### src/rtl/mem_port_arbiter.sv
// Shares the single unified memory port between instruction fetch and data access (LWD/SWD).
// Optional grant/conflict counters are compiled in with the ARB_STAT_EN macro.
module mem_port_arbiter #(
  parameter int ADDR_W = 16,
  parameter int DATA_W = 16,
  parameter int STAT_W = 16
) (
  input  logic              clk,
  input  logic              reset,
  input  logic              i_req,
  input  logic [ADDR_W-1:0] i_addr,
  input  logic              i_cancel,
  output logic              i_ready,
  output logic [DATA_W-1:0] i_data,
  input  logic              d_read,
  input  logic              d_write,
  input  logic [ADDR_W-1:0] d_addr,
  input  logic [DATA_W-1:0] d_wdata,
  output logic              d_ready,
  output logic [DATA_W-1:0] d_rdata,
  output logic              m_read,
  output logic              m_write,
  output logic [ADDR_W-1:0] m_addr,
  output logic [DATA_W-1:0] m_wdata,
  input  logic              m_ack,
  input  logic [DATA_W-1:0] m_rdata,
`ifdef ARB_STAT_EN
  output logic [STAT_W-1:0] n_i_grant,
  output logic [STAT_W-1:0] n_d_grant,
  output logic [STAT_W-1:0] n_conflict,
`endif
  output logic              busy
);

  // state  | meaning
  // IDLE   | no transaction; grant evaluated each edge, data first
  // D_BUSY | load/store command on the port until m_ack
  // I_BUSY | fetch command on the port until m_ack
  typedef enum logic [1:0] {IDLE, D_BUSY, I_BUSY} state_t;

  state_t state;
  logic   cancel_q;
  logic   d_any;

  assign d_any = d_read | d_write;

  // Responses are combinational on m_ack so the requester sees data in the ack cycle.
  assign d_ready = (state == D_BUSY) && m_ack;
  assign i_ready = (state == I_BUSY) && m_ack && !cancel_q && !i_cancel;
  assign d_rdata = d_ready ? m_rdata : '0;
  assign i_data  = i_ready ? m_rdata : '0;

  always_ff @(posedge clk) begin
    if (reset) begin
      state    <= IDLE;
      m_read   <= 1'b0;
      m_write  <= 1'b0;
      m_addr   <= '0;
      m_wdata  <= '0;
      busy     <= 1'b0;
      cancel_q <= 1'b0;
    end else begin
      case (state)
        IDLE: begin
          if (d_any) begin
            state   <= D_BUSY;
            m_read  <= d_read;
            m_write <= d_write;
            m_addr  <= d_addr;
            m_wdata <= d_wdata;
            busy    <= 1'b1;
          end else if (i_req && !i_cancel) begin
            state    <= I_BUSY;
            m_read   <= 1'b1;
            m_write  <= 1'b0;
            m_addr   <= i_addr;
            busy     <= 1'b1;
            cancel_q <= 1'b0;
          end
        end
        D_BUSY: begin
          if (m_ack) begin
            state   <= IDLE;
            m_read  <= 1'b0;
            m_write <= 1'b0;
            busy    <= 1'b0;
          end
        end
        I_BUSY: begin
          // A flush never aborts memory; it only suppresses the response.
          if (m_ack) begin
            state    <= IDLE;
            m_read   <= 1'b0;
            busy     <= 1'b0;
            cancel_q <= 1'b0;
          end else if (i_cancel) begin
            cancel_q <= 1'b1;
          end
        end
        default: begin
          state    <= IDLE;
          m_read   <= 1'b0;
          m_write  <= 1'b0;
          busy     <= 1'b0;
          cancel_q <= 1'b0;
        end
      endcase
    end
  end

`ifdef ARB_STAT_EN
  localparam logic [STAT_W-1:0] STAT_ONE = 1;

  // Fetch grants are counted at delivery so cancelled fetches are excluded.
  always_ff @(posedge clk) begin
    if (reset) begin
      n_i_grant  <= '0;
      n_d_grant  <= '0;
      n_conflict <= '0;
    end else begin
      if (i_ready && (n_i_grant != '1))
        n_i_grant <= n_i_grant + STAT_ONE;
      if ((state == IDLE) && d_any && (n_d_grant != '1))
        n_d_grant <= n_d_grant + STAT_ONE;
      if ((state == IDLE) && d_any && i_req && (n_conflict != '1))
        n_conflict <= n_conflict + STAT_ONE;
    end
  end
`else
  // Counters compiled out; STAT_W stays so instantiations do not depend on the build.
  if (STAT_W < 1) begin : g_stat_w_unused
  end
`endif

endmodule

### config.mk
export PLATFORM = ihp-sg13g2
export DESIGN_NAME = mem_port_arbiter
export DESIGN_NICKNAME = d
export VERILOG_FILES = /design/src/rtl/mem_port_arbiter.sv
export SDC_FILE = /design/constraint.sdc
export NUM_CORES = 1
export LEC_CHECK = 0
export BUFFER_PORTS_ARGS = -buffer_cell sg13g2_buf_2
export CORE_UTILIZATION = 41
export DETAILED_ROUTE_END_ITERATION = 8
export GPL_TIMING_DRIVEN = 0
export PLACE_DENSITY = 0.78
export SYNTH_ARGS = -nofsm -noshare
export SYNTH_HDL_FRONTEND = slang
export SYNTH_SLANG_ARGS = --single-unit
### constraint.sdc
create_clock -name clk -period 0.99 [get_ports clk]
set_input_delay 0.198 -clock clk [delete_from_list [all_inputs] [get_ports clk]]
set_output_delay 0.198 -clock clk [all_outputs]
set_load 0.05 [all_outputs]
### ihp-sg13g2_excerpts/config.mk
# Some lines of ihp-sg13g2/config.mk
# The design's config.mk overrides what is set with ?=.
export DONT_USE_CELLS += \
sg13g2_lgcp_1 \
sg13g2_sighold \
sg13g2_slgcp_1 \
sg13g2_dfrbp_2
export CORE_MARGIN ?= 17.5
export PLACE_DENSITY ?= 0.65
export MIN_ROUTING_LAYER    ?= Metal2
export MAX_ROUTING_LAYER    ?= Metal5
### ihp-sg13g2_excerpts/tech.lef
# Some lines of ihp-sg13g2/lef/sg13g2_tech.lef
LAYER Metal1
  TYPE ROUTING ;
  DIRECTION HORIZONTAL ;
  PITCH 0.42 ;
  WIDTH 0.16 ;
END Metal1
LAYER Metal2
  TYPE ROUTING ;
  DIRECTION VERTICAL ;
  PITCH 0.48 ;
  WIDTH 0.20 ;
END Metal2
LAYER Metal3
  TYPE ROUTING ;
  DIRECTION HORIZONTAL ;
  PITCH 0.42 ;
  WIDTH 0.20 ;
END Metal3
LAYER Metal4
  TYPE ROUTING ;
  DIRECTION VERTICAL ;
  PITCH 0.48 ;
  WIDTH 0.20 ;
END Metal4
LAYER Metal5
  TYPE ROUTING ;
  DIRECTION HORIZONTAL ;
  PITCH 0.42 ;
  WIDTH 0.20 ;
END Metal5
# Some lines of ihp-sg13g2/lef/sg13g2_stdcell.lef
SITE CoreSite
  CLASS CORE ;
  SIZE 0.48 BY 3.78 ;
END CoreSite
### ihp-sg13g2_excerpts/setRC.tcl
# Some lines of ihp-sg13g2/setRC.tcl
# Resistance in kohm and capacitance in pF, per um of wire. Final timing uses extracted values instead.
set_layer_rc -layer Metal2 -resistance 2.53519E-03 -capacitance 1.69121E-04
set_layer_rc -layer Metal3 -resistance 1.54329E-03 -capacitance 1.82832E-04
set_layer_rc -layer Metal4 -resistance 6.31424E-04 -capacitance 1.66454E-04
set_layer_rc -layer Metal5 -resistance 6.84051E-04 -capacitance 8.57431E-05
set_wire_rc -signal -resistance 2.07259E-03 -capacitance 1.73072E-04
set_wire_rc -clock -resistance 2.48603E-03 -capacitance 1.44812E-04
### ihp-sg13g2_excerpts/cells.lib
/* Parts of the Liberty data used for synthesis and timing (excerpt, values as in the source). It
   holds, for a selection of cell families, the type with the most total area after synthesis of run
   1. It also covers part of the worst setup path after layout of run 1. Delay tables are given for
   some arcs of that path. Other cells, attributes and tables are omitted. */
/* ihp-sg13g2/lib/sg13g2_stdcell_typ_1p20V_25C.lib */
library (sg13g2_stdcell_typ_1p20V_25C) {
  delay_model : table_lookup;
  capacitive_load_unit (1,pf);
  leakage_power_unit : "1pW";
  time_unit : "1ns";
  voltage_unit : "1V";
  input_threshold_pct_fall : 50;
  input_threshold_pct_rise : 50;
  nom_temperature : 25;
  nom_voltage : 1.2;
  output_threshold_pct_fall : 50;
  output_threshold_pct_rise : 50;
  slew_lower_threshold_pct_fall : 20;
  slew_lower_threshold_pct_rise : 20;
  slew_upper_threshold_pct_fall : 80;
  slew_upper_threshold_pct_rise : 80;
  operating_conditions (sg13g2_stdcell_typ_1p20V_25C) {
    process : 1;
    temperature : 25;
    voltage : 1.2;
  }
  lu_table_template (TIMING_DELAY_7x7ds1) {
    variable_1 : input_net_transition;
    variable_2 : total_output_net_capacitance;
  }
  cell (sg13g2_and2_1) {
    area : 9.072;
    cell_leakage_power : 137.61;
    pin (X) {
      direction : "output";
      function : "(A*B)";
    }
    pin (A) {
      direction : "input";
      capacitance : 0.00254256;
    }
    pin (B) {
      direction : "input";
      capacitance : 0.00253612;
    }
  }
  cell (sg13g2_buf_2) {
    area : 9.072;
    pin (X) {
      direction : "output";
      function : "A";
      timing () {
        related_pin : "A";
        timing_sense : positive_unate;
        timing_type : combinational;
        cell_rise (TIMING_DELAY_7x7ds1) {
          index_1 ("0.0186, 0.0966, 0.174, 0.3294, 0.6408, 1.263, 2.5074");
          index_2 ("0.001, 0.0468, 0.078, 0.1296, 0.216, 0.36, 0.6");
          values ( \
            "0.0560683, 0.126202, 0.169967, 0.241918, 0.362315, 0.562233, 0.895548", \
            "0.0935084, 0.164723, 0.20844, 0.280341, 0.400506, 0.601202, 0.934418", \
            "0.117733, 0.190429, 0.234213, 0.306203, 0.42641, 0.626761, 0.960431", \
            "0.152792, 0.229717, 0.272788, 0.344359, 0.46425, 0.664215, 0.997503", \
            "0.200937, 0.287749, 0.330368, 0.401223, 0.520785, 0.719891, 1.05289", \
            "0.26609, 0.368462, 0.411913, 0.48229, 0.601108, 0.800279, 1.13212", \
            "0.354724, 0.48041, 0.528316, 0.600564, 0.719995, 0.917843, 1.24889" \
          );
        }
      }
    }
    pin (A) {
      direction : "input";
      capacitance : 0.00261926;
    }
  }
  cell (sg13g2_dfrbpq_1) {
    area : 48.9888;
    cell_leakage_power : 510.516;
    pin (Q) {
      direction : "output";
      function : "IQ";
    }
    pin (CLK) {
      direction : "input";
      capacitance : 0.00276968;
    }
    pin (D) {
      direction : "input";
      capacitance : 0.00141962;
    }
    pin (RESET_B) {
      direction : "input";
      capacitance : 0.00508666;
    }
    ff (IQ,IQN) {
      clear : "RESET_B'";
      clocked_on : "CLK";
      next_state : "D";
    }
  }
  cell (sg13g2_dfrbpq_2) {
    area : 50.8032;
    pin (Q) {
      direction : "output";
      function : "IQ";
      timing () {
        related_pin : "CLK";
        timing_sense : non_unate;
        timing_type : rising_edge;
        cell_rise (TIMING_DELAY_7x7ds1) {
          index_1 ("0.0186, 0.0966, 0.174, 0.3294, 0.6408, 1.263, 2.5074");
          index_2 ("0.001, 0.0468, 0.078, 0.1296, 0.216, 0.36, 0.6");
          values ( \
            "0.167479, 0.239245, 0.282804, 0.354412, 0.474129, 0.673521, 1.006", \
            "0.205028, 0.276785, 0.320311, 0.392013, 0.511729, 0.711206, 1.04357", \
            "0.230715, 0.302456, 0.345941, 0.417511, 0.537241, 0.736556, 1.0695", \
            "0.269105, 0.340814, 0.384362, 0.455974, 0.575667, 0.774967, 1.10725", \
            "0.3243, 0.396061, 0.439583, 0.511148, 0.630938, 0.830225, 1.16242", \
            "0.400433, 0.47233, 0.515871, 0.587529, 0.707205, 0.906748, 1.23883", \
            "0.502744, 0.575123, 0.618683, 0.690349, 0.810033, 1.00941, 1.34157" \
          );
        }
      }
    }
    pin (CLK) {
      direction : "input";
      capacitance : 0.00277906;
    }
    pin (D) {
      direction : "input";
      capacitance : 0.00142328;
    }
    pin (RESET_B) {
      direction : "input";
      capacitance : 0.00513072;
    }
    ff (IQ,IQN) {
      clear : "RESET_B'";
      clocked_on : "CLK";
      next_state : "D";
    }
  }
  cell (sg13g2_inv_4) {
    area : 10.8864;
    pin (Y) {
      direction : "output";
      function : "!(A)";
      timing () {
        related_pin : "A";
        timing_sense : negative_unate;
        timing_type : combinational;
        cell_fall (TIMING_DELAY_7x7ds1) {
          index_1 ("0.0186, 0.0966, 0.174, 0.3294, 0.6408, 1.263, 2.5074");
          index_2 ("0.001, 0.0936, 0.156, 0.2592, 0.432, 0.72, 1.2");
          values ( \
            "0.0162646, 0.0721143, 0.106943, 0.164463, 0.260761, 0.421334, 0.688736", \
            "0.0319803, 0.117677, 0.155566, 0.214491, 0.310953, 0.471342, 0.73874", \
            "0.0399339, 0.151627, 0.196367, 0.260684, 0.359729, 0.520436, 0.787565", \
            "0.0498548, 0.202455, 0.260076, 0.338028, 0.4494, 0.616963, 0.884761", \
            "0.0632911, 0.277363, 0.355427, 0.458509, 0.59727, 0.791468, 1.07765", \
            "0.0809626, 0.381209, 0.492814, 0.63427, 0.822692, 1.06998, 1.41155", \
            "0.10351, 0.516585, 0.67809, 0.883321, 1.14304, 1.48649, 1.93155" \
          );
        }
      }
    }
    pin (A) {
      direction : "input";
      capacitance : 0.0112211;
    }
  }
  cell (sg13g2_mux2_1) {
    area : 18.144;
    cell_leakage_power : 246.339;
    pin (X) {
      direction : "output";
      function : "(!S*A0)+(S*A1)";
    }
    pin (A0) {
      direction : "input";
      capacitance : 0.00278055;
    }
    pin (A1) {
      direction : "input";
      capacitance : 0.00288461;
    }
    pin (S) {
      direction : "input";
      capacitance : 0.00505031;
    }
  }
  cell (sg13g2_nor2_1) {
    area : 7.2576;
    cell_leakage_power : 82.9235;
    pin (Y) {
      direction : "output";
      function : "!(A+B)";
    }
    pin (A) {
      direction : "input";
      capacitance : 0.00304068;
    }
    pin (B) {
      direction : "input";
      capacitance : 0.00291906;
    }
  }
}
# [After elaboration in Yosys (flattened, before gate mapping)]
# Index checks and enable logic that the tools add are counted.
# W data, S select, Z words.
[totals] inputBits=71 regBits=38 out_inout_bits=69
[op_classes] eq_ne=8 bitwise=3 muxes=21 n_reduce_logical=15
[ops] cell="$mux W16" n=4
[ops] cell="$mux W1" n=9
[ops] cell="$mux W2" n=3
[ops] cell="$ne A2 B2 Y1 const B" n=3
[ops] cell="$ne A3 B3 Y1 const B" n=2
[ops] cell="$pmux W1 S3" n=2
[ops] cell="$reduce_and A2 Y1" n=3
[ops] cell="$logic_and A1 B1 Y1" n=5
[ops] cell="$pmux W1 S2" n=2
[ops] cell="$pmux W2 S2" n=1
[ops] cell="$reduce_and A4 Y1" n=1
[ops] cell="$reduce_and A3 Y1" n=1
[ops] cell="$eq A2 B1 Y1 const B" n=1
[ops] cell="$eq A2 B2 Y1 const B" n=1
[ops] cell="$logic_not A1 Y1" n=2
[ops] cell="$logic_not A2 Y1" n=1
[ops] cell="$ne A2 B1 Y1 const B" n=1
[ops] cell="$not A1 Y1" n=2
[ops] cell="$reduce_bool A2 Y1" n=1
[ops] cell="$reduce_or A2 Y1" n=1
[ops] cell="$or A1 B1 Y1" n=1

# [Longest topological paths before layout]
# Gate-level depths: netlist of run 1.
[depth] depth_word=5 ltp_mapped=6 ltp_nobuf=4

# [Worst setup path before layout of run 1]
# Ideal clock, no wire load.
[synth_timing] path_kind="reg-to-output" start="reg state[0]" end="out d_rdata[10]" required_time_ns=0.792 arrival_time_ns=0.987 n_path_buf=2 setup_slack_ns=-0.195 path_stages_with_launch=6 path_cell_list="dfrbpq_1 nor2b_1 and2_1 buf_2 buf_2 and2_1"
[synth_via] elab_chain_len=3
[synth_rtl] element="start, declared" line="41" text="state_t state;"
[synth_rtl] element="start signal, assigned" line="55" text="state <= IDLE;"
[synth_rtl] element="start signal, assigned" line="66" text="state <= D_BUSY;"
[synth_rtl] element="start signal, assigned" line="73" text="state <= I_BUSY;"
[synth_rtl] element="$eq A2 B1 Y1" line="48" text="assign d_ready = (state == D_BUSY) && m_ack;"
[synth_rtl] element="$logic_and A1 B1 Y1" line="48"
[synth_rtl] element="named net d_ready" line="19" text="output logic d_ready,"
[synth_rtl] element="$mux W16" line="50" text="assign d_rdata = d_ready ? m_rdata : '0;"
[synth_rtl] element="end, declared" line="20" text="output logic [DATA_W-1:0] d_rdata,"
# The timed path passes the listed nets, and every way through them passes these cells.

# [Worst setup path in the final report of run 1]
[layout_timing] start="reg state[1]" end="out i_data[0]"
[layout_via] elab_chain_len=5
[layout_rtl] element="$eq A2 B2 Y1" line="49" text="assign i_ready = (state == I_BUSY) && m_ack && !cancel_q && !i_cancel;"
[layout_rtl] element="$logic_and A1 B1 Y1 (3 in a row)" line="49"
[layout_rtl] element="$mux W16" line="51" text="assign i_data = i_ready ? m_rdata : '0;"
[layout_rtl] element="end, declared" line="14" text="output logic [DATA_W-1:0] i_data,"
# No other way between the ends.

# [The excerpt's cells in the synthesized netlist of run 1]
[synth_cells_by_type] lib_cell="dfrbpq_1" n=38 total_area_um2=1861.6
[synth_cells_by_type] lib_cell="mux2_1" n=17 total_area_um2=308.4
[synth_cells_by_type] lib_cell="and2_1" n=33 total_area_um2=299.4
[synth_cells_by_type] lib_cell="nor2_1" n=37 total_area_um2=268.5
[synth_cells_by_type] lib_cell="buf_2" n=5 total_area_um2=45.4
[synth_cells_by_type] lib_cell="other types (23)" n=113 total_area_um2=1075.9
[synth_cells_by_type] lib_cell="all cells" n=243 total_area_um2=3859.2

# [Cell delays on the worst setup path of the routed design of run 1]
# Loads are pin plus wire capacitance. Wire resistance can move a delay away from a plain table lookup.
[layout_path_start] path_kind="reg-to-output" launch_clock_arrival_ns=0.2130
[layout_path_arcs] lib_cell="dfrbpq_2" pins="CLK->Q" edges="rise->rise" input_wire_delay_ns=0.0000 input_slew_ns=0.0374 fanout=4 load_cap_pF=0.0262 cell_delay_ns=0.2159
[layout_path_arcs] lib_cell="inv_4" pins="A->Y" edges="rise->fall" input_wire_delay_ns=0.0004 input_slew_ns=0.0647 fanout=2 load_cap_pF=0.0118 cell_delay_ns=0.0340
[layout_path_arcs] lib_cell="nor4_2" pins="B->Y" edges="fall->rise" input_wire_delay_ns=0.0002 input_slew_ns=0.0224 fanout=2 load_cap_pF=0.0207 cell_delay_ns=0.2257
[layout_path_arcs] lib_cell="buf_2" pins="A->X" edges="rise->rise" input_wire_delay_ns=0.0003 input_slew_ns=0.2252 fanout=7 load_cap_pF=0.0343 cell_delay_ns=0.1829
[layout_path_arcs] lib_cell="and2_2" pins="A->X" edges="rise->rise" input_wire_delay_ns=0.0005 input_slew_ns=0.0831 fanout=1 load_cap_pF=0.0177 cell_delay_ns=0.1406
[layout_path_arcs] lib_cell="buf_8" pins="A->X" edges="rise->rise" input_wire_delay_ns=0.0004 input_slew_ns=0.0535 fanout=1 load_cap_pF=0.0604 cell_delay_ns=0.0953
[layout_capture] arrival_time_ns=1.1112 required_time_ns=0.7920 setup_slack_ns=-0.3192

==> impl_results.md, run 1 <==
- Worst r2r src: state[1]
- Worst path required time: 0.79 ns
- Highest routed metal layer: Metal4
- Layout cell share with drive strength beyond 1: 0.4625
- Status: complete, but fails checks
- Design area: 6724 µm²
- Final hold violations: 0
- Clock share of power: 0.187
- Final setup violation count: 61
- Slowest CP cell: nor4_2
- Number of global-route vias before repair: 2,381
- RSZ-0062 raised after global routing: true
- Area contributors post-synth: dfrbpq_1 (48%), mux2_1 (8.0%), and2_1 (7.8%)
- Number of port buffers: 138
- Slew @ Worst Pin: 0.2252 ns
- CP top delay family: simple AND/OR/NAND/NOR gates
- Mapped Cells: 243
- WHS Path Cells: 3
- Slowest stage delay, CP: 0.23 ns
- Max Clk Rate: 763.9 MHz
- Sw power: 972.1 µW
- Placeable core area: 9117 µm²
- Reg-to-reg setup timing slack: -0.12 ns
- Die footprint: 17,430 µm²
- Hold Path Class: input pin to flop
- Buf+Inv Stages, Crit Path: 3
- Critical path launch point type: flop
- Critical Path End Type: output pin
- Synth Warn #: 1
- Metal4 wire length: 268 µm
- Design Power: 4040 µW
- Clock-pin slew on the worst setup and hold paths: 0.04 ns
- Hold path start: d_wdata[6]
- Net Sw Frac: 0.2406
- H-tree Lvls: 3
- DRC Markers: 0
- Largest net degree at the start of global routing: 9
- Nets@finish: 533
- Vias per inst: 4.970
- Pint: 3067 µW
- Final setup margin: -0.3191 ns
- DRT Wirelength: 12,120 µm
- CTS hold repair buffers: 0
- Slew Limit Headroom: 0.9102
- Initial Util: 0.4233
- Metal2 Routed Length: 7064 µm
- Hold Path Sink: m_wdata[6]
- Post-Route Skew: 0.009094 ns
- Max_cap viols: 0
- Max VDD drop: 8.020 mV
- Gpl congestion: 0.5365
- Die Span X: 132.0 µm
- Arrival time worst endpoint: 1.11 ns
- Sequential area share after synthesis: 0.4824
- Seq cells post-synth: 38
- Cell with the most instances after synthesis: dfrbpq_1
- Util after Layout: 0.7375
- Layout area overhead: 74.24%
- Clock root buffer master: buf_4
- Ant. Diodes: 0
- DR WL/cell: 25.95 µm
- Reg power frac: 0.564
- Drt pass-1 iters: 4
- Antenna viol nets, final: 0
- Die extent in y: 132.0 µm
- Worst slack at placement: -0.6507 ns
- Total CTS buffers: 9
- Congestion Overflow GR: 0
- GRT Total Usage: 0.09126
- Synth top cells by count: dfrbpq_1 (38), nor2_1 (37), nand2_1 (35), and2_1 (33), a21oi_1 (21)
- CP Class: flop to output pin
- Fin crit share: 1.322
- Pleak: 0.2199 µW
- Logic gate share of total power: 0.249
- Clock Tree Buf Depth: 2
- DP Area: 5565 µm²
- Boundary Pins: 140
- Hpwl dp: 8690 µm
- Global-route wire length before repair: 17,430 µm
- Initial antenna violation count: 0
- Synth area leader: dfrbpq_1
- Clock latency on the worst-skew pair: 0.22 ns
- CP cell instances: inv_4 > nor4_2 > buf_2 > and2_2 > buf_8
- Distinct cells, synth: 28
- Cells on worst reg2reg path: 7
- Tap cell count: 0
- Reg-to-reg endpoint: m_addr[6]
- Failing checks: negative setup slack
- Fin. max-slew vios: 0
- Worst Path Max Fanout: 7
- Mapped Area: 3859 µm²
- Area share of the largest cell type after synthesis: 0.4824
- DRT iter0 DRCs: 102
- CTS Sinks: 38
- Row count: 25
- Max-fanout violation count: 0
- Crit path time final: 1.309 ns
- Pwr dens: 600.8 nW/µm²
- Metal3 WL post-DR: 4783 µm
- Top FF cell, synth: dfrbpq_1
- Via Count: 2,321
- CTS tree: built
- Mean Syn Cell Area: 15.88 µm²
-- logic make-up after synthesis --
logic type	after synthesis	share of synthesized area
multiplexers	17	0.07993
AO/OA/AOI/OAI	29	0.07004
flip-flops	38	0.4824
buffers and inverters	19	0.06535
AND/OR/NAND/NOR	139	0.3004
other	1	0.001881
-- stage by stage --
stage	TNS (ns)	hold WS [ns]	std cells
floorplan	-1.357	0.2839	280
global placement	-6.975	0.2857	418
detailed placement	-23.25	0.2894	432
CTS	-9.367	0.1358	464
global route	-16.17	0.1249	467
finish	-11.20	0.1452	467
-- layout make-up --
cell class,count,area (µm²)
tie cells,38,275.8
clock inverters,2,10.89
multi-input cells,185,1813
fillers,421,2393
inverters,3,21.77
plain buffers,16,315.7
flip-flops and latches,38,1865
clock buffers,14,166.9
repair buffers,171,2255
-- timing repair --
item | 4_1_cts | 5_1_grt
endpoints found under the hold margin | 0 | 0
setup buffers | 17 | 4
setup endpoints to repair | 52 | 69
pin swaps | 11 | 4
gates resized for setup | 102 | 14
-- flip-flops by register name, summed over array words and instances, names as in the netlist --
| register | cells |
|---|---|
| m_addr | 16 |
| m_write | 1 |
| busy | 1 |
| m_read | 1 |
| cancel_q | 1 |
| state | 2 |
| m_wdata | 16 |
-- power groups by stage --
stage          Combinational, µW  Clock (µW)  Sequential, µW
6_report                    1000         757            2280
5_1_grt                     1070         855            2290
3_3_place_gp                 832           0            2300
4_1_cts                      972         786            2280
2_1_floorplan                353           0            2500
3_5_place_dp                 864           0            2300
-- placed cells by master (no fill, tap or decap) --
cell	instances
tiehi	38
buf_16	9
nand2_1	35
inv_1	4
inv_4	1
a21oi_2	1
nor2b_1	3
nor2b_2	1
a21oi_1	21
nand2b_2	1
nor3_1	18
buf_4	15
dfrbpq_2	2
o21ai_1	6
buf_1	25
mux2_1	17
nor2_2	2
nor3_2	1
nor2_1	36
a22oi_1	1
nand2b_1	3
nor4_2	2
dfrbpq_1	36
nand3b_1	1
buf_2	114
and2_2	27
and2_1	6
buf_8	38
or2_1	1
or2_2	1
nand2_2	1
-- tightest hold or removal path: cells and delay by family --
family / cells / cell delay (ns)
buffers and inverters: 1 / 0.06
AND/OR/NAND/NOR: 1 / 0.03
AO/OA/AOI/OAI: 1 / 0.05
-- routing by layer --
| layer | GRT usage | vias to the layer above |
|---|---|---|
| Metal5 | 0 | - |
| Metal4 | 0 | 0 |
| Metal3 | 0.1268 | 49 |
| Metal2 | 0.2551 | 1043 |
| Metal1 | - | 1229 |
-- worst max path at each step --
stage,start,endpoint,cells after the start
floorplan,m_ack,i_data[10],5
global placement,i_cancel,i_data[14],6
detailed placement,m_ack,i_data[13],8
CTS,state[0],i_data[13],6
global route,state[1],i_data[0],5
finish,state[1],i_data[0],5
Note: power is estimated with default switching activity, not from simulation.
==> run 2: changes to the inputs <==
Settings changed: PLACE_DENSITY 0.78 to 0.88.
==> impl_results.md, run 2 (synthesis results as in run 1) <==
- Net Sw Frac: 0.2434
- Ant. Diodes: 0
- DRC Markers: 0
- Tap cell count: 0
- Worst slack at placement: -0.6004 ns
- Arrival time worst endpoint: 1.09 ns
- Buf+Inv Stages, Crit Path: 4
- Slew @ Worst Pin: 0.2137 ns
- Max_cap viols: 0
- Initial antenna violation count: 0
- Antenna viol nets, final: 0
- Crit path time final: 1.284 ns
- Hold path start: d_wdata[0]
- Clock root buffer master: buf_4
- Fin cells: 464
- Layout area overhead: 71.98%
- Metal2 Routed Length: 6892 µm
- Row count: 25
- Slew Limit Headroom: 0.9148
- CTS Sinks: 38
- Die footprint: 17,430 µm²
- Clock latency on the worst-skew pair: 0.23 ns
- Reg-to-reg endpoint: m_addr[9]
- Metal3 WL post-DR: 5041 µm
- Worst r2r src: state[1]
- Global-route wire length before repair: 17,660 µm
- Initial Util: 0.4233
- DR WL/cell: 26.71 µm
- Fin crit share: 1.297
- Final setup margin: -0.2938 ns
- Slowest CP cell: dfrbpq_2
- Cells on worst reg2reg path: 7
- CP cell instances: inv_4 > nor4_2 > buf_8 > buf_16 > and2_2 > buf_8
- Pwr dens: 610.3 nW/µm²
- Via Count: 2,356
- Sw power: 985.8 µW
- Metal4 wire length: 452 µm
- Final hold violations: 0
- Final setup violation count: 64
- Clock Tree Buf Depth: 2
- Drt pass-1 iters: 4
- Pleak: 0.2285 µW
- Die Span X: 132.0 µm
- GRT Total Usage: 0.09371
- Layout cell share with drive strength beyond 1: 0.4612
- Status: complete, but fails checks
- CTS tree: built
- Clock-pin slew on the worst setup and hold paths: 0.04 ns
- H-tree Lvls: 3
- Worst Path Max Fanout: 8
- CP top delay family: buffers and inverters
- Congestion Overflow GR: 0
- Hold Path Sink: m_wdata[0]
- CP Class: flop to output pin
- Biggest regs: m_addr (16), m_wdata (16), state (2)
- WHS Path Cells: 3
- DRT iter0 DRCs: 181
- Post-Route Skew: 0.003314 ns
- Slowest stage delay, CP: 0.22 ns
- Number of global-route vias before repair: 2,409
- WHS: 0.1400 ns
- Pint: 3064 µW
- Nets@finish: 530
- Most used cell, CP: buf_8
- Reg power frac: 0.562
- Number of port buffers: 138
- Die extent in y: 132.0 µm
- Vias per inst: 5.078
- Placeable core area: 9117 µm²
- Fin. max-slew vios: 0
- Critical path launch point type: flop
- Inst Count DP: 432
- Max VDD drop: 6.291 mV
- DRT Wirelength: 12,390 µm
- Reg-to-reg setup timing slack: -0.14 ns
- Critical Path End Type: output pin
- Hold Path Class: input pin to flop
- Most frequent cells in the layout: buf_2 (111), buf_8 (39), tiehi (38)
- Worst path required time: 0.79 ns
- Max Clk Rate: 779.0 MHz
- Total CTS buffers: 9
- Max-fanout violation count: 0
- Largest net degree at the start of global routing: 9
- Hpwl dp: 8802 µm
- Design area: 6637 µm²
- RSZ-0062 raised after global routing: true
- Clock share of power: 0.189
- Most common cell after layout, fill and taps aside: buf_2
- Gpl congestion: 0.5799
- DP Area: 5565 µm²
- Failing checks: negative setup slack
- Boundary Pins: 140
- Logic gate share of total power: 0.249
## run 2: layer usage
layer | up-vias | share of wire | global-route usage
Metal1 | 1225 | - | -
Metal2 | 1054 | 0.56 | 0.2470
Metal3 | 75 | 0.41 | 0.1383
Metal4 | 2 | 0.036 | 0.004066
Metal5 | - | 0.00048 | 0
## run 2: area by class of cell
class	instances	area, µm²
tie cells	38	275.8
inverters	3	21.77
clock buffers	14	166.9
fillers	399	2480
flip-flops and latches	38	1865
repair buffers	170	2252
plain buffers	14	246.8
multi-input cells	185	1798
clock inverters	2	10.89
## run 2: stage by stage
step	power, µW	setup TNS (ns)	utilization
finish	4050	-10.89	0.7280
global route	4212	-15.19	0.7280
floorplan	2856	-1.357	-
CTS	4007	-8.962	0.7132
global placement	3128	-6.405	0.5992
detailed placement	3168	-20.99	0.6103
## run 2: worst max path at each step
stage               startpoint           to  cells past startpoint
global route          state[1]   i_data[10]                      6
global placement      i_cancel   i_data[14]                      6
detailed placement       m_ack   i_data[13]                      8
CTS                   state[0]  d_rdata[12]                      7
floorplan                m_ack   i_data[10]                      5
finish                state[1]   i_data[10]                      6
## run 2: power by group through the flow
stage / sequential (µW) / combinational (µW) / clock (µW)
CTS: 2280 / 953 / 777
finish: 2280 / 1010 / 765
detailed placement: 2300 / 864 / 0
global placement: 2300 / 829 / 0
floorplan: 2500 / 353 / 0
global route: 2280 / 1080 / 852
## run 2: worst reg2reg max path: stages, from the launching register on
cell	delay, ns
dfrbpq_2	0.22
buf_1	0.14
or2_2	0.18
a21oi_2	0.11
buf_8	0.11
buf_4	0.11
nor2_1	0.04
nor3_1	0.10
## run 2: what timing repair did
item / 4_1_cts / 5_1_grt
hold buffers: 0 / 0
endpoints found under the setup margin: 53 / 64
gates resized for setup: 100 / 16
setup buffers: 13 / 6
pin swaps: 14 / 4
==> run 3: changes to the inputs <==
Settings changed: BUFFER_PORTS_ARGS -buffer_cell sg13g2_buf_2 to -buffer_cell sg13g2_buf_4, SKIP_LAST_GASP set to 1.
==> impl_results.md, run 3 (synthesis results as in run 1) <==
- Status: complete, but fails checks
- Failing checks: negative setup slack
- Hold Path Class: input pin to flop
- Critical path launch point type: flop
- Nets@finish: 542
- Fin. max-slew vios: 0
- DRT iter0 DRCs: 199
- H-tree Lvls: 3
- Fin crit share: 1.387
- Number of port buffers: 138
- Layout area overhead: 88.15%
- RSZ-0062 raised after global routing: true
- Die Span X: 132.0 µm
- Biggest regs: m_addr (16), m_wdata (16), state (2)
- Critical Path End Type: output pin
- Max_cap viols: 0
- Max Clk Rate: 728.1 MHz
- Max-fanout violation count: 0
- Crit path time final: 1.373 ns
- Most frequent cells in the layout: buf_4 (122), buf_8 (39), tiehi (38)
- Slowest CP cell: dfrbpq_2
- CP cell instances: nor2b_2 > buf_1 > and2_2 > buf_16 > buf_16 > and2_2 > buf_8
- Layout cell share with drive strength beyond 1: 0.4565
- Initial antenna violation count: 0
- Max VDD drop: 7.178 mV
- CTS Sinks: 38
- CTS hold repair buffers: 0
- Fill count: 347
- Ant. Diodes: 0
- Most common cell after layout, fill and taps aside: buf_4
- Clock root buffer master: buf_4
- Global-route wire length before repair: 18,950 µm
- WHS: 0.1466 ns
- Final hold violations: 0
- Clock-pin slew on the worst setup and hold paths: 0.04 ns
- Die extent in y: 132.0 µm
- Sum Neg Setup Slack: -16.57 ns
- DR WL/cell: 27.91 µm
- Final setup margin: -0.3835 ns
- Congestion Overflow GR: 0
- Cells on worst reg2reg path: 13
- Worst path required time: 0.79 ns
- Arrival time worst endpoint: 1.18 ns
- Worst Path Max Fanout: 8
- Pleak: 0.2091 µW
- CTS tree: built
- WHS Path Cells: 3
- Antenna viol nets, final: 0
- Clock latency on the worst-skew pair: 0.22 ns
- Gpl congestion: 0.5783
- Total CTS buffers: 9
- Drt pass-1 iters: 4
- Initial Util: 0.4233
- Final setup violation count: 68
- DRT Wirelength: 13,140 µm
- Largest net degree at the start of global routing: 9
- Via Count: 2,424
- Design Power: 4131 µW
- Hpwl dp: 9323 µm
- Slowest stage delay, CP: 0.22 ns
- Number of global-route vias before repair: 2,467
- Post-Route Skew: 0.003514 ns
- DRC Markers: 0
- Vias per inst: 5.146
- CP Class: flop to output pin
- Boundary Pins: 140
- Placeable core area: 9117 µm²
- Row count: 25
- Pwr dens: 569.0 nW/µm²
- Die footprint: 17,430 µm²
- Clock Tree Buf Depth: 2
- GRT Total Usage: 0.1002
- Tap cell count: 0
- Slew Limit Headroom: 0.9200
- Slew @ Worst Pin: 0.2006 ns
## run 3: worst paths after layout
kind	start	endpoint	slack [ns]
setup / recovery	state[0]	d_rdata[12]	-0.38
hold / removal	d_wdata[6]	m_wdata[6]	0.15
setup reg to reg	state[0]	state[0]	-0.32
hold reg to reg	m_wdata[7]	m_wdata[7]	0.30
## run 3: where the power goes
part           total (µW)  switching [µW]  internal [µW]
Sequential           2290            52.9           2230
Combinational        1150             593            559
Clock                 692             352            339
Total                4130             998           3130
## run 3: routing by layer
layer / part of all wire / vias up / wire [µm] / track usage
Metal2: 0.55 / 1099 / 7213 / 0.2722
Metal5: 0 / - / 0 / 0
Metal4: 0.046 / 0 / 610 / 0
Metal1: - / 1246 / - / -
Metal3: 0.40 / 79 / 5321 / 0.1452
## run 3: worst max-delay path: cells and delay by family (launching register included)
family | cells | cell delay (ns)
DFF | 1 | 0.22
and+or+nand+nor | 3 | 0.40
buffers and inverters | 4 | 0.34
## run 3: what timing repair did
item | CTS | global route
gates resized for setup | 65 | 19
pin swaps | 9 | 2
setup endpoints to repair | 53 | 69
setup buffers | 27 | 6
## run 3: per-stage QoR
stage / instance area [µm²] / util / cells / setup WS [ns]
floorplan: 4211 / - / 280 / -0.1230
finish: 7261 / 0.7964 / 471 / -0.3835
global placement: 6214 / 0.6816 / 418 / -0.3072
detailed placement: 6316 / 0.6927 / 432 / -0.6380
global route: 7261 / 0.7964 / 471 / -0.4732
CTS: 7183 / 0.7879 / 469 / -0.2750
## run 3: final cells by class
type / count / area (µm²) / area share
Timing Repair Buffer: 181 / 2878 / 0.3963
Multi-Input combinational cell: 185 / 1796 / 0.2474
Clock buffer: 9 / 130.6 / 0.01799
Buffer: 15 / 283.0 / 0.03898
Sequential cell: 38 / 1865 / 0.2569
Tie cell: 38 / 275.8 / 0.03798
Inverter: 3 / 21.77 / 0.002999
Clock inverter: 2 / 10.89 / 0.001499
